File: src/rtl/pattern_tx.sv
// Serial pattern transmitter: a 12-bit word goes out MSB first, each bit held BIT_CYCLES clocks.
// Optional feature: define DEADLOCK_GUARD_EN to accept but drop words whose top nibble is 4'b1110.
module pattern_tx #(
  parameter int BIT_CYCLES = 2
) (
  input  logic        clk,
  input  logic        rst_n,
  input  logic [11:0] in_data,
  input  logic        in_valid,
  output logic        in_ready,
  output logic        ser_out,
  output logic        ser_valid,
  output logic        frame_start,
  output logic        frame_done,
  output logic        reject
);

  typedef enum logic [1:0] {IDLE, SHIFT, GAP} state_t;

  localparam logic [3:0] HOLD_LAST = 4'(BIT_CYCLES - 1);
  localparam logic [3:0] BIT_LAST  = 4'd11;

  state_t      state_reg, state_next;
  logic [11:0] shift_reg;
  logic [3:0]  bit_cnt_reg;
  logic [3:0]  hold_cnt_reg;
  logic        reject_reg;

  logic accept, guard_hit, start, bit_end, frame_end;

`ifdef DEADLOCK_GUARD_EN
  assign guard_hit = (in_data[11:8] == 4'b1110);
`else
  assign guard_hit = 1'b0;
`endif

  // A guarded word still completes the handshake; it just never leaves IDLE.
  assign accept    = (state_reg == IDLE) && in_valid;
  assign start     = accept && !guard_hit;
  assign bit_end   = (hold_cnt_reg == HOLD_LAST);
  assign frame_end = bit_end && (bit_cnt_reg == BIT_LAST);

  always_ff @(posedge clk) begin
    if (!rst_n) state_reg <= IDLE;
    else        state_reg <= state_next;
  end

  always_comb begin
    state_next = state_reg;
    case (state_reg)
      IDLE:    if (start) state_next = SHIFT;
      SHIFT:   if (frame_end) state_next = GAP;
      GAP:     state_next = IDLE;
      default: state_next = IDLE;
    endcase
  end

  always_ff @(posedge clk) begin
    if (!rst_n) begin
      shift_reg    <= '0;
      bit_cnt_reg  <= '0;
      hold_cnt_reg <= '0;
      reject_reg   <= 1'b0;
    end else begin
      reject_reg <= accept && guard_hit;
      if (state_reg == IDLE) begin
        if (start) begin
          shift_reg    <= in_data;
          bit_cnt_reg  <= '0;
          hold_cnt_reg <= '0;
        end
      end else if (state_reg == SHIFT) begin
        if (bit_end) begin
          hold_cnt_reg <= '0;
          shift_reg    <= {shift_reg[10:0], 1'b0};
          bit_cnt_reg  <= bit_cnt_reg + 4'd1;
        end else begin
          hold_cnt_reg <= hold_cnt_reg + 4'd1;
        end
      end
    end
  end

  always_comb begin
    in_ready    = 1'b0;
    ser_out     = 1'b0;
    ser_valid   = 1'b0;
    frame_start = 1'b0;
    frame_done  = 1'b0;
    case (state_reg)
      IDLE:  in_ready = 1'b1;
      SHIFT: begin
        ser_valid   = 1'b1;
        ser_out     = shift_reg[11];
        frame_start = (bit_cnt_reg == 4'd0) && (hold_cnt_reg == 4'd0);
      end
      GAP:   frame_done = 1'b1;
      default: in_ready = 1'b0;
    endcase
  end

  assign reject = reject_reg;

endmodule

File: config.mk
export PLATFORM = ihp-sg13g2
export DESIGN_NAME = pattern_tx
export DESIGN_NICKNAME = d
export VERILOG_FILES = /design/src/rtl/pattern_tx.sv
export SDC_FILE = /design/constraint.sdc
export NUM_CORES = 1
export LEC_CHECK = 0
export ABC_CLOCK_PERIOD_IN_PS = 900
export BUFFER_PORTS_ARGS = -buffer_cell sg13g2_buf_2
export CAP_MARGIN = 20
export CORE_MARGIN = 20
export CORE_UTILIZATION = 45
export DETAILED_ROUTE_END_ITERATION = 7
export HOLD_SLACK_MARGIN = 0.05
export PLACE_DENSITY = 0.74
export SLEW_MARGIN = 30
export SYNTH_ARGS = -nofsm -noshare
export SYNTH_HDL_FRONTEND = slang
export SYNTH_SLANG_ARGS = --single-unit
File: constraint.sdc
create_clock -name clk -period 0.9 [get_ports clk]
set_input_delay 0.045 -clock clk [delete_from_list [all_inputs] [get_ports clk]]
set_output_delay 0.045 -clock clk [all_outputs]
set_load 0.03 [all_outputs]
-- Yosys cells after proc, flatten, opt, wreduce, memory -nomap -nowiden
Cells that the tools add are included.
- bits in registers: 22
- input port bits: 15
- output and inout bits: 6
- logic and storage cells: 42
- $add $sub $neg: 2
- equality and inequality tests: 6
- multiplexer cells: 19
- reduce and logical (&&, ||, !) cells: 11
- operator list (kind ; number):
    $mux W12 ; 4
    $mux W4 ; 7
    $add A4 B1 Y4 const B ; 2
    $logic_not A4 Y1 ; 2
    $mux W1 ; 5
    $eq A4 B1 Y1 const B ; 1
    $eq A4 B4 Y1 const B ; 1
    $mux W2 ; 2
    $ne A2 B2 Y1 const B ; 2
    $pmux W2 S2 ; 1
    $reduce_and A2 Y1 ; 2
    $reduce_bool A2 Y1 ; 2
    $logic_and A1 B1 Y1 ; 3
    $reduce_and A3 Y1 ; 1
    $eq A2 B1 Y1 const B ; 1
    $eq A2 B2 Y1 const B ; 1
    $logic_not A2 Y1 ; 1

-- Logic depth before layout (Yosys ltp)
Gate-level depths: netlist of the first run.
- depth in word-level cells: 4
- mapped depth: 7

-- Least setup slack after synthesis of the first run
OpenSTA, ideal clock, no wires.
- kind: flip-flop to flip-flop
- from: reg state_reg[0]
- to: reg shift_reg[10]
- setup time: 0.126 ns
- data arrival time: 0.922 ns
- path slack: -0.148 ns
- cell stages (with the launch flop): 7
- buffers on the path: 2
- period minus slack after synthesis: 1.048 ns
- path through: dfrbpq_1 nor2b_2 nand3_1 buf_4 buf_8 a221oi_1 nor3_1
- word-level cells in the longest chain between the ends: 4
- RTL lines (what ; RTL line ; RTL):
    start, declared ; 23 ; state_t state_reg, state_next;
    start signal, assigned ; 45 ; else state_reg <= state_next;
    $logic_not A2 Y1 ; 38, 66 ;
    $logic_and A1 B1 Y1 ; 38 ; assign accept = (state_reg == IDLE) && in_valid;
    $ne A2 B2 Y1 (no line) ; -- ;
    $reduce_and A3 Y1 (no line) ; -- ;
    end signal, assigned ; 68 ; shift_reg <= in_data;
    end signal, assigned ; 75 ; shift_reg <= {shift_reg[10:0], 1'b0};
    end, declared ; 24 ; logic [11:0] shift_reg;
Parallel ways exist; a longest one is shown, timed or not.
A chain may end at the register's enable or synchronous reset.

-- Worst setup path after layout of the first run
- from: reg state_reg[0]
- to: reg shift_reg[11]
The elaborated chain is that of the path after synthesis.

==> summary.txt, run 1 <==
STA
  • Max-fanout violation count: 0
  • FMAX: around 0.96 GHz
  • Final Cycle Share: 116%
  • Final setup violation count: 19
  • Tmin final: approximately 1.0 ns
  • Final setup skew: ~0.0047 ns
  • Final Max Tran Viols: 0
  • Final hold slack: roughly 0.07 ns
  • RSZ-0062 raised after global routing: yes
  • Post-route setup slack: -0.140 ns
  • Hold Vio Cnt, Final: 0
  • Slew @ Worst Pin: about 0.19 ns
  • Slew headroom: around 90%

Clock network
  • CTS sink cnt: 22
  • H-tree levels: 2
  • TritonCTS clock tree: built
  • Max Buffers Root-to-Sink: 2
  • Worst-Skew Late Latency: ~0.19 ns
  • Clk pin slew, worst setup/hold paths: around 0.05 ns
  • CTS Root Cell: buf_4
  • CTS buffer count: 5

Drt
  • DR iter-0 viols: 107
  • DRT Metal2 WL: just under 3000 microns
  • Drt pass-1 iters: 4
  • Via count: 1341
  • Metal4 wire length: roughly 370 microns
  • Vias per cell: about 6
  • WL final: ~5300 microns
  • Residual DRC: 0
  • DR WL Metal3: 1980 microns
  • WL per Instance: 24.1 microns
  • Number of routed nets with antenna violations: 0

Global routing
  • Total global-route track usage: 5.76%
  • Vias in the first global route: 1275
  • Largest net degree at the start of global routing: 9
  • Initial antenna violation count: 0
  • Grt total ovfl: 0
  • First-pass GRT wire length: 7830 microns

Floorplanning
  • # rows: 18
  • DIE AREA: between 0.01 and 0.015 sq mm
  • Starting density of the core: about 47%
  • Die height: 111 microns
  • N_taps: 0
  • Die span in x: 111 microns
  • Core Region: a little under 0.005 sq mm
  • I/O pins: 21

Layout
  • Number of fill cells: roughly 220
  • Share of cells above drive strength 1: 31.5%
  • # diodes: 0
  • Multi-input gate area: approximately 0.0011 sq mm
  • Synthesis-to-finish area growth: 41.7%
  • Core Util, Final: just under 70%
  • Nets: approximately 230
  • Max FFs per register: 12
  • Reg area: 0.00108 sq mm
  • Final Cell Area: between 0.003 and 0.004 sq mm

Worst hold path
  • Hold Crit Class: primary input to flip-flop
  • Hold Crit Endpoint: shift_reg[0]
  • Hold path cells: 3
  • HP Start: in_data[0]

Logic synthesis
  • Synthesized area: 0.00228 sq mm
  • Synth Instances: 140
  • Ys flop type: dfrbpq_1
  • Synth cell types: 32
  • Syn Area/Cell: between 15 and 20 sq um
  • Flops & latches, synth: 22
  • Seq/Total Area, Yosys: ~47%
  • Largest cells by area after synthesis: dfrbpq_1 (47%), nor3_1 (11%), a221oi_1 (7.0%)
  • Synth area leader: dfrbpq_1
  • Top cell type's share of synthesized area: a little under half
  • Yosys warning count: 1

Setup path
  • CP Max Fanout: 4
  • Crit path capture type: flip-flop
  • Terminus of the critical flop-to-flop path: shift_reg[11]
  • R2R depth: 5
  • Reg2reg start: state_reg[0]
  • Crit path DAT: approximately 1.1 ns
  • Startpoint Class: flip-flop
  • Worst R2R Setup Slack: -0.14 ns
  • WS Path Type: flip-flop to flip-flop
  • Required time worst endpoint: 0.97 ns

Place
  • Buffers on Ports: 19
  • Total placed instance area: around 0.0027 sq mm
  • Placer congestion estimate: 0.492
  • Detailed Place HPWL: between 3000 and 4000 microns

Power
  • PwrDens: roughly 690 mW/mm^2
  • Peak supply drop: about 5300 uV
  • Static leakage: 125 nW

Status
  • Failing checks: setup timing
  • Status: finished with violations

Flow run
  • Max cap viols: 0
[layer usage]
metal   track usage, %  share of wire (%)  up-vias
Metal4           0.432                7.1        2
Metal1               -                  -      660
Metal3            7.86                 38       68
Metal5               0               0.25        -
Metal2            15.9                 55      611
[cells by family (layout without fill, tap and decap cells)]
kind of cell	count (synthesis)	count (layout)	synth area share, %
other	2	23	0.637
flip-flops	22	22	47.3
AND/OR/NAND/NOR	76	76	31.1
buffers and inverters	16	74	8.28
XOR/XNOR	1	1	0.637
AO/OA/AOI/OAI	23	23	12.1
[layout make-up]
type | instances | area share, %
tie cells | 23 | 5.17
repair buffers | 62 | 24.0
clock buffers | 5 | 2.25
flip-flops and latches | 22 | 33.5
clock inverters | 2 | 0.337
multi-input cells | 100 | 33.7
inverters | 5 | 1.01
[layout by cell type (no fill, tap or decap), types with 7 or more instances in the layout]
cell type / synthesis / routed
dfrbpq_1: 22 / 19
tiehi: 1 / 22
a221oi_1: 11 / 11
buf_8: 3 / 15
nor2_1: 7 / 7
nor3_1: 28 / 19
buf_2: 3 / 26
nor3_2: 1 / 10
buf_1: 2 / 17
and2_1: 15 / 14
[metrics by stage]
stage	setup slack [ns]	setup TNS, ns	std cells	total power (W)
floorplan	-0.111	-1.22	161	0.00160
global placement	-0.0241	-0.128	197	0.00168
detailed placement	-0.0696	-0.731	197	0.00169
CTS	-0.0755	-0.731	214	0.00216
global route	-0.188	-2.63	219	0.00229
finish	-0.140	-1.42	219	0.00222
[synth_stat cells, types with 2 or more instances]
| master | number |
|---|---|
| a22oi_1 | 2 |
| nor2_1 | 7 |
| nand4_1 | 3 |
| buf_1 | 2 |
| a221oi_1 | 11 |
| nor3_1 | 28 |
| o21ai_1 | 4 |
| buf_4 | 3 |
| nand2_1 | 7 |
| and2_1 | 15 |
| dfrbpq_1 | 22 |
| nor4_1 | 2 |
| and3_1 | 2 |
| nand3_1 | 3 |
| buf_2 | 3 |
| a21oi_1 | 5 |
| inv_1 | 4 |
| buf_8 | 3 |
[repair_timing]
action | in CTS | in global routing
setup endpoints to repair | 20 | 24
resized for setup | 16 | 23
setup buffers | 7 | 7
endpoints found under the hold margin | 1 | 0
pin swaps | 5 | 19
hold buffers | 3 | 0
[report_power, final]
group / internal, W / switching [W] / total, W
clock network: 0.000212 / 0.000220 / 0.000432
registers: 0.00139 / 0.0000223 / 0.00141
logic: 0.000195 / 0.000177 / 0.000372
total: 0.00180 / 0.000420 / 0.00222
[worst max-delay path, stage by stage (launching register included)]
cell and delay (ns):
dfrbpq_2 0.19, nor2b_2 0.14, nand3_1 0.16, buf_2 0.14
a221oi_1 0.19, nor3_1 0.09
[worst max-delay path by stage]
stage | slack [ns] | from | to
floorplan | -0.11 | state_reg[0] | shift_reg[10]
global placement | -0.02 | state_reg[1] | shift_reg[7]
detailed placement | -0.07 | hold_cnt_reg[1] | shift_reg[3]
CTS | -0.08 | state_reg[0] | shift_reg[9]
global route | -0.19 | state_reg[0] | shift_reg[11]
finish | -0.14 | state_reg[0] | shift_reg[11]
Power figures use the tool's default switching activity.
==> inputs of run 2 (changes only) <==
Settings changed: RECOVER_POWER from default to 50.
==> run 2 against run 1 <==
The run still ends with setup timing unresolved. Non-clock buffer count unchanged. First-iteration DRC count down 35%. Worst setup slack better by 0.018 ns. Critical path depth unchanged. Hold slack better by 0.0015 ns. Power about the same. Critical endpoint unchanged. Largest cell class is now sequential cells.
==> summary.txt, run 2 (synthesis results as in run 1) <==
Clock network
  • CTS buffer count: 5 (unchanged)
  • Clk pin slew, worst setup/hold paths: 0.05 ns (about the same)
  • H-tree levels: 2 (unchanged)
  • Worst-Skew Late Latency: 0.19 ns (about the same)
  • TritonCTS clock tree: built
  • Max Buffers Root-to-Sink: 2 (unchanged)
  • CTS sink cnt: 22 (unchanged)
  • CTS Root Cell: buf_4

Setup path
  • Required time worst endpoint: 0.97 ns (about the same)
  • Crit path DAT: 1.09 ns (-0.02 ns)
  • CP Max Fanout: 4 (unchanged)
  • Startpoint Class: flip-flop
  • WS Path Type: flip-flop to flip-flop
  • Crit path capture type: flip-flop
  • R2R depth: 5 (unchanged)

Place
  • Detailed Place HPWL: 3630 microns (unchanged)
  • Placer congestion estimate: 0.492 (unchanged)
  • Buffers on Ports: 19 (unchanged)

Floorplanning
  • Die height: 111 microns (unchanged)
  • I/O pins: 21 (unchanged)
  • N_taps: 0 (unchanged)
  • Die span in x: 111 microns (unchanged)
  • # rows: 18 (unchanged)
  • Core Region: 0.00480 sq mm (unchanged)
  • DIE AREA: 0.0124 sq mm (unchanged)
  • Starting density of the core: 47.5% (unchanged)

Drt
  • DR iter-0 viols: 70 (-35%)
  • Via count: 1344 (+0.22%)
  • Drt pass-1 iters: 4 (unchanged)
  • Number of routed nets with antenna violations: 0 (unchanged)
  • Vias per cell: 6.14 (+0.22%)
  • Residual DRC: 0 (unchanged)
  • WL per Instance: 24.1 microns (-0.15%)
  • WL final: 5270 microns (-0.15%)

STA
  • Post-route setup slack: -0.122 ns (+0.0175 ns)
  • FMAX: 0.978 GHz (+1.7%)
  • Final Max Tran Viols: 0 (unchanged)
  • RSZ-0062 raised after global routing: yes
  • Total negative setup slack: -1.18 ns (+0.239 ns)
  • Slew @ Worst Pin: 0.216 ns (+0.0281 ns)
  • Slew headroom: 91.4% (-1.1 points)
  • Tmin final: 1.02 ns (-0.0175 ns)
  • Max-fanout violation count: 0 (unchanged)
  • Final setup skew: 0.00472 ns (+0.0000126 ns)
  • Final hold slack: 0.0711 ns (+0.00155 ns)
  • Hold Vio Cnt, Final: 0 (unchanged)
  • Final Cycle Share: 114% (-1.9 points)
  • Final setup violation count: 19 (unchanged)

Layout
  • Max FFs per register: 12 (unchanged)
  • Most frequent cells in the layout: buf_2 (26), tiehi (22), nor3_1 (20)
  • Nets: 234 (unchanged)
  • # diodes: 0 (unchanged)
  • Most common cell after layout, fill and taps aside: buf_2
  • Synthesis-to-finish area growth: 41.4%
  • Share of cells above drive strength 1: 31.1% (-0.46 points)

Global routing
  • Grt total ovfl: 0 (unchanged)
  • Vias in the first global route: 1275 (unchanged)
  • First-pass GRT wire length: 7830 microns (unchanged)
  • Total global-route track usage: 5.76% (unchanged)
  • Initial antenna violation count: 0 (unchanged)
  • Largest net degree at the start of global routing: 9 (unchanged)

Power
  • Peak supply drop: 5330 uV (about the same)
  • PwrDens: 688 mW/mm^2 (+0.15%)
  • Static leakage: 126 nW (+0.25%)
  • Tot Pwr: 0.00222 W (about the same)

Status
  • Failing checks: setup timing
  • Status: finished with violations

Worst hold path
  • Hold path cells: 3 (unchanged)
  • Hold Crit Class: primary input to flip-flop

Flow run
  • Max cap viols: 0 (unchanged)
[run 2: power breakdown]
| part | switching [W] | internal (W) |
|---|---|---|
| Combinational | 0.000176 | 0.000194 |
| Clock | 0.000221 | 0.000212 |
| Sequential | 0.0000221 | 0.00139 |
[run 2: critical path, cell delays in order (launching register included)]
cell and delay [ns]:
dfrbpq_2 0.19, nor2b_2 0.13, nand3_1 0.15, buf_2 0.14, a221oi_1 0.19, nor3_1 0.09
[run 2: path summary, 6_finish.rpt]
path / start / end / slack (ns)
setup / recovery: state_reg[0] / shift_reg[11] / -0.12
hold / removal: in_data[0] / shift_reg[0] / 0.07
setup reg to reg: state_reg[0] / shift_reg[11] / -0.12
hold reg to reg: shift_reg[5] / shift_reg[5] / 0.36
[run 2: per-layer routing]
layer | wire, microns | part of all wire, % | GRT usage (%) | vias up
Metal1 | - | - | - | 660
Metal2 | 2800 | 53 | 15.9 | 601
Metal3 | 1970 | 37 | 7.86 | 79
Metal4 | 472 | 9.0 | 0.432 | 4
Metal5 | 22 | 0.42 | 0 | -
[run 2: final cells by class]
class                   instances  area [sq um]
repair buffers                 62           777
flip-flops and latches         22          1080
tie cells                      23           167
multi-input cells             100          1080
inverters                       5          32.7
fillers                       223          1580
clock buffers                   5          72.6
clock inverters                 2          10.9
[run 2: repair_timing]
| item | in CTS | in global routing |
|---|---|---|
| resized for setup | 16 | 23 |
| setup buffers | 7 | 7 |
| pin swaps | 5 | 19 |
| endpoints found under the setup margin | 20 | 24 |
| hold endpoints to repair | 1 | 0 |
| hold buffers | 3 | 0 |
[run 2: per-stage QoR]
stage,utilization [%],worst slack (ns),instances,area [sq um]
2_1_floorplan,-,-0.111,161,2440
3_5_place_dp,56.7,-0.0696,197,2720
6_report,67.1,-0.122,219,3220
3_3_place_gp,56.7,-0.0241,197,2720
4_1_cts,62.8,-0.0755,214,3010
5_1_grt,67.1,-0.188,219,3220
==> inputs of run 3 (changes only) <==
Settings changed: ABC_CLOCK_PERIOD_IN_PS 900 to 1000, PLACE_DENSITY 0.74 to 0.71.
Clock period 0.9 ns to 1 ns, I/O delays scaled along.
==> run 3 against run 2 <==
The run still ends with setup timing unresolved. Power decreased by 14%. First-iteration DRC count rose by 33%. Largest power group unchanged. Final area shrank 11%. Critical path type unchanged. Combinational power decreased by 32%. Critical endpoint is now shift_reg[9]. Global-route usage fell by 0.30 points.
==> summary.txt, run 3 (synthesis results as in run 1) <==
Global routing
  • Vias in the first global route: 1257 (-1.4%)
  • Initial antenna violation count: 0 (unchanged)
  • Largest net degree at the start of global routing: 9 (unchanged)
  • First-pass GRT wire length: 7460 microns (-4.8%)
  • Total global-route track usage: 5.46% (-0.30 points)
  • Grt total ovfl: 0 (unchanged)

Drt
  • DR WL Metal3: 2060 microns (+4.2%)
  • Residual DRC: 0 (unchanged)
  • Via count: 1242 (-7.6%)
  • WL final: 4580 microns (-13%)
  • DRT Metal2 WL: 2340 microns (-16%)
  • Vias per cell: 6.06 (-1.3%)
  • WL per Instance: 22.4 microns (-7.1%)
  • Metal4 wire length: 186 microns (-61%)
  • Drt pass-1 iters: 4 (unchanged)
  • Number of routed nets with antenna violations: 0 (unchanged)
  • DR iter-0 viols: 93 (+33%)

Layout
  • Number of fill cells: 269 (+21%)
  • Share of cells above drive strength 1: 19.5% (-12 points)
  • Synthesis-to-finish area growth: 26.5%
  • Most frequent cells in the layout: nor3_1 (28), tiehi (22), buf_2 (20), buf_1 (20), dfrbpq_1 (19)
  • Final Cell Area: 0.00288 sq mm (-11%)
  • Max FFs per register: 12 (unchanged)
  • # diodes: 0 (unchanged)
  • Most common cell after layout, fill and taps aside: nor3_1
  • Nets: 220 (-6.0%)

Power
  • Clock power frac: 20.3% (+0.8 points)
  • Net Sw Frac: 18.3% (-0.61 points)
  • Tot Pwr: 0.00191 W (-14%)
  • Sequential Power Share: 66.6% (+2.8 points)
  • Internal power: 0.00156 W (-13%)
  • Comb power frac: 13.1% (-3.6 points)
  • Switch Pwr: 0.000349 W (-17%)
  • Static leakage: 135 nW (+6.9%)
  • Peak supply drop: 16100 uV (+200%)
  • PwrDens: 663 mW/mm^2 (-3.6%)

STA
  • Slew @ Worst Pin: 0.258 ns (+0.0414 ns)
  • Post-route setup slack: -0.0000325 ns (+0.122 ns)
  • Final setup violation count: 1 (-18)
  • Final Max Tran Viols: 0 (unchanged)
  • Final hold slack: 0.0670 ns (-0.00418 ns)
  • Final Cycle Share: 100% (-14 points)
  • FMAX: 1.00 GHz (+2.2%)
  • Max-fanout violation count: 0 (unchanged)
  • Final setup skew: 0.00448 ns (-0.000238 ns)
  • RSZ-0062 raised after global routing: yes
  • Total negative setup slack: -0.0000325 ns (+1.18 ns)
  • Slew headroom: 89.7% (-1.7 points)
  • Tmin final: 1.00 ns (-0.0224 ns)
  • Hold Vio Cnt, Final: 0 (unchanged)

Setup path
  • Slowest cell delay on critical path: 0.21 ns (+0.02 ns)
  • Crit path capture type: flip-flop
  • Crit path DAT: 1.07 ns (-0.02 ns)
  • Worst path cell trace: nor2b_2 > nand3_1 > buf_2 > a221oi_1 > nor3_2
  • CP max-delay cell: dfrbpq_2
  • Required time worst endpoint: 1.07 ns (+0.10 ns)
  • WS Path Type: flip-flop to flip-flop
  • Buf/Inv on CP: 1 (unchanged)
  • Worst R2R Setup Slack: -0.00003 ns (+0.12 ns)
  • CP Max Fanout: 6 (+2)
  • Startpoint Class: flip-flop
  • Worst path top cell family by delay: simple AND/OR/NAND/NOR gates

Floorplanning
  • N_taps: 0 (unchanged)
  • Die span in x: 111 microns (unchanged)
  • # rows: 18 (unchanged)
  • Die height: 111 microns (unchanged)
  • I/O pins: 21 (unchanged)
  • DIE AREA: 0.0124 sq mm (unchanged)
  • Starting density of the core: 47.5% (unchanged)
  • Core Region: 0.00480 sq mm (unchanged)

Place
  • Pre-CTS setup slack: 0.0119 ns (+0.0815 ns)
  • Buffers on Ports: 19 (unchanged)
  • Total placed instance area: 0.00262 sq mm (-3.9%)
  • Detailed Place HPWL: 3490 microns (-3.6%)
  • Placer congestion estimate: 0.493 (+0.16%)

Clock network
  • Worst-Skew Late Latency: 0.19 ns (about the same)
  • TritonCTS clock tree: built
  • CTS Root Cell: buf_4
  • Clk pin slew, worst setup/hold paths: 0.05 ns (about the same)
  • CTS sink cnt: 22 (unchanged)
  • Max Buffers Root-to-Sink: 2 (unchanged)
  • H-tree levels: 2 (unchanged)
  • CTS buffer count: 5 (unchanged)

Flow run
  • Max cap viols: 0 (unchanged)

Worst hold path
  • Hold Crit Class: primary input to flip-flop

Status
  • Status: finished with violations
  • Failing checks: setup timing
-- run 3: cell types whose count changed in the layout (fill, tap and decap cells not counted), sizes merged --
cell | before | now
dlygate4sd3 | 3 | 1
buf | 64 | 52
-- run 3: what timing repair did --
action	4_1_cts	5_1_grt
endpoints found under the setup margin	2	20
setup buffers	2	6
hold buffers	1	0
hold endpoints to repair	3	0
resized for setup	10	7
pin swaps	3	8
-- run 3: stage by stage --
step	util, %	cells
floorplan	-	161
global placement	54.5	189
detailed placement	54.5	189
CTS	58.2	199
global route	60.1	205
finish	60.1	205
-- run 3: layout make-up --
class	instances	area, sq um	area share [%]
inverter	5	32.7	1.13
multi-input combinational	100	1010	35.0
clock inverter	2	10.9	0.378
tie	23	167	5.79
sequential	22	1080	37.6
clock buffer	5	72.6	2.52
timing repair buffer	48	508	17.6
-- run 3: metal layers --
metal   track usage, %  share of wire, %  up-vias
Metal1               -                 -      631
Metal2            13.5                51      568
Metal3            8.91                45       43
Metal4          0.0393               4.1        0
Metal5               0                 0        -
-- run 3: worst paths after layout --
check / startpoint / endpoint / cells past startpoint
worst min register to register: hold_cnt_reg[2] / hold_cnt_reg[2] / 2
worst max-delay path: state_reg[0] / shift_reg[9] / 5
worst min-delay path: in_data[0] / shift_reg[0] / 3
worst max register to register: state_reg[0] / shift_reg[9] / 5
-- run 3: power groups by stage --
stage | registers, W | clock network [W] | logic [W]
floorplan | 0.00128 | 0 | 0.000160
global placement | 0.00129 | 0 | 0.000207
detailed placement | 0.00129 | 0 | 0.000212
CTS | 0.00127 | 0.000399 | 0.000230
global route | 0.00128 | 0.000432 | 0.000278
finish | 0.00127 | 0.000387 | 0.000250
-- run 3: worst register-to-register path: cells and delay by family, from the launching register on --
| family | cells | stage delay [ns] |
|---|---|---|
| flip-flops | 1 | 0.21 |
| buffers and inverters | 1 | 0.14 |
| AO/OA/AOI/OAI | 1 | 0.18 |
| AND/OR/NAND/NOR | 3 | 0.36 |
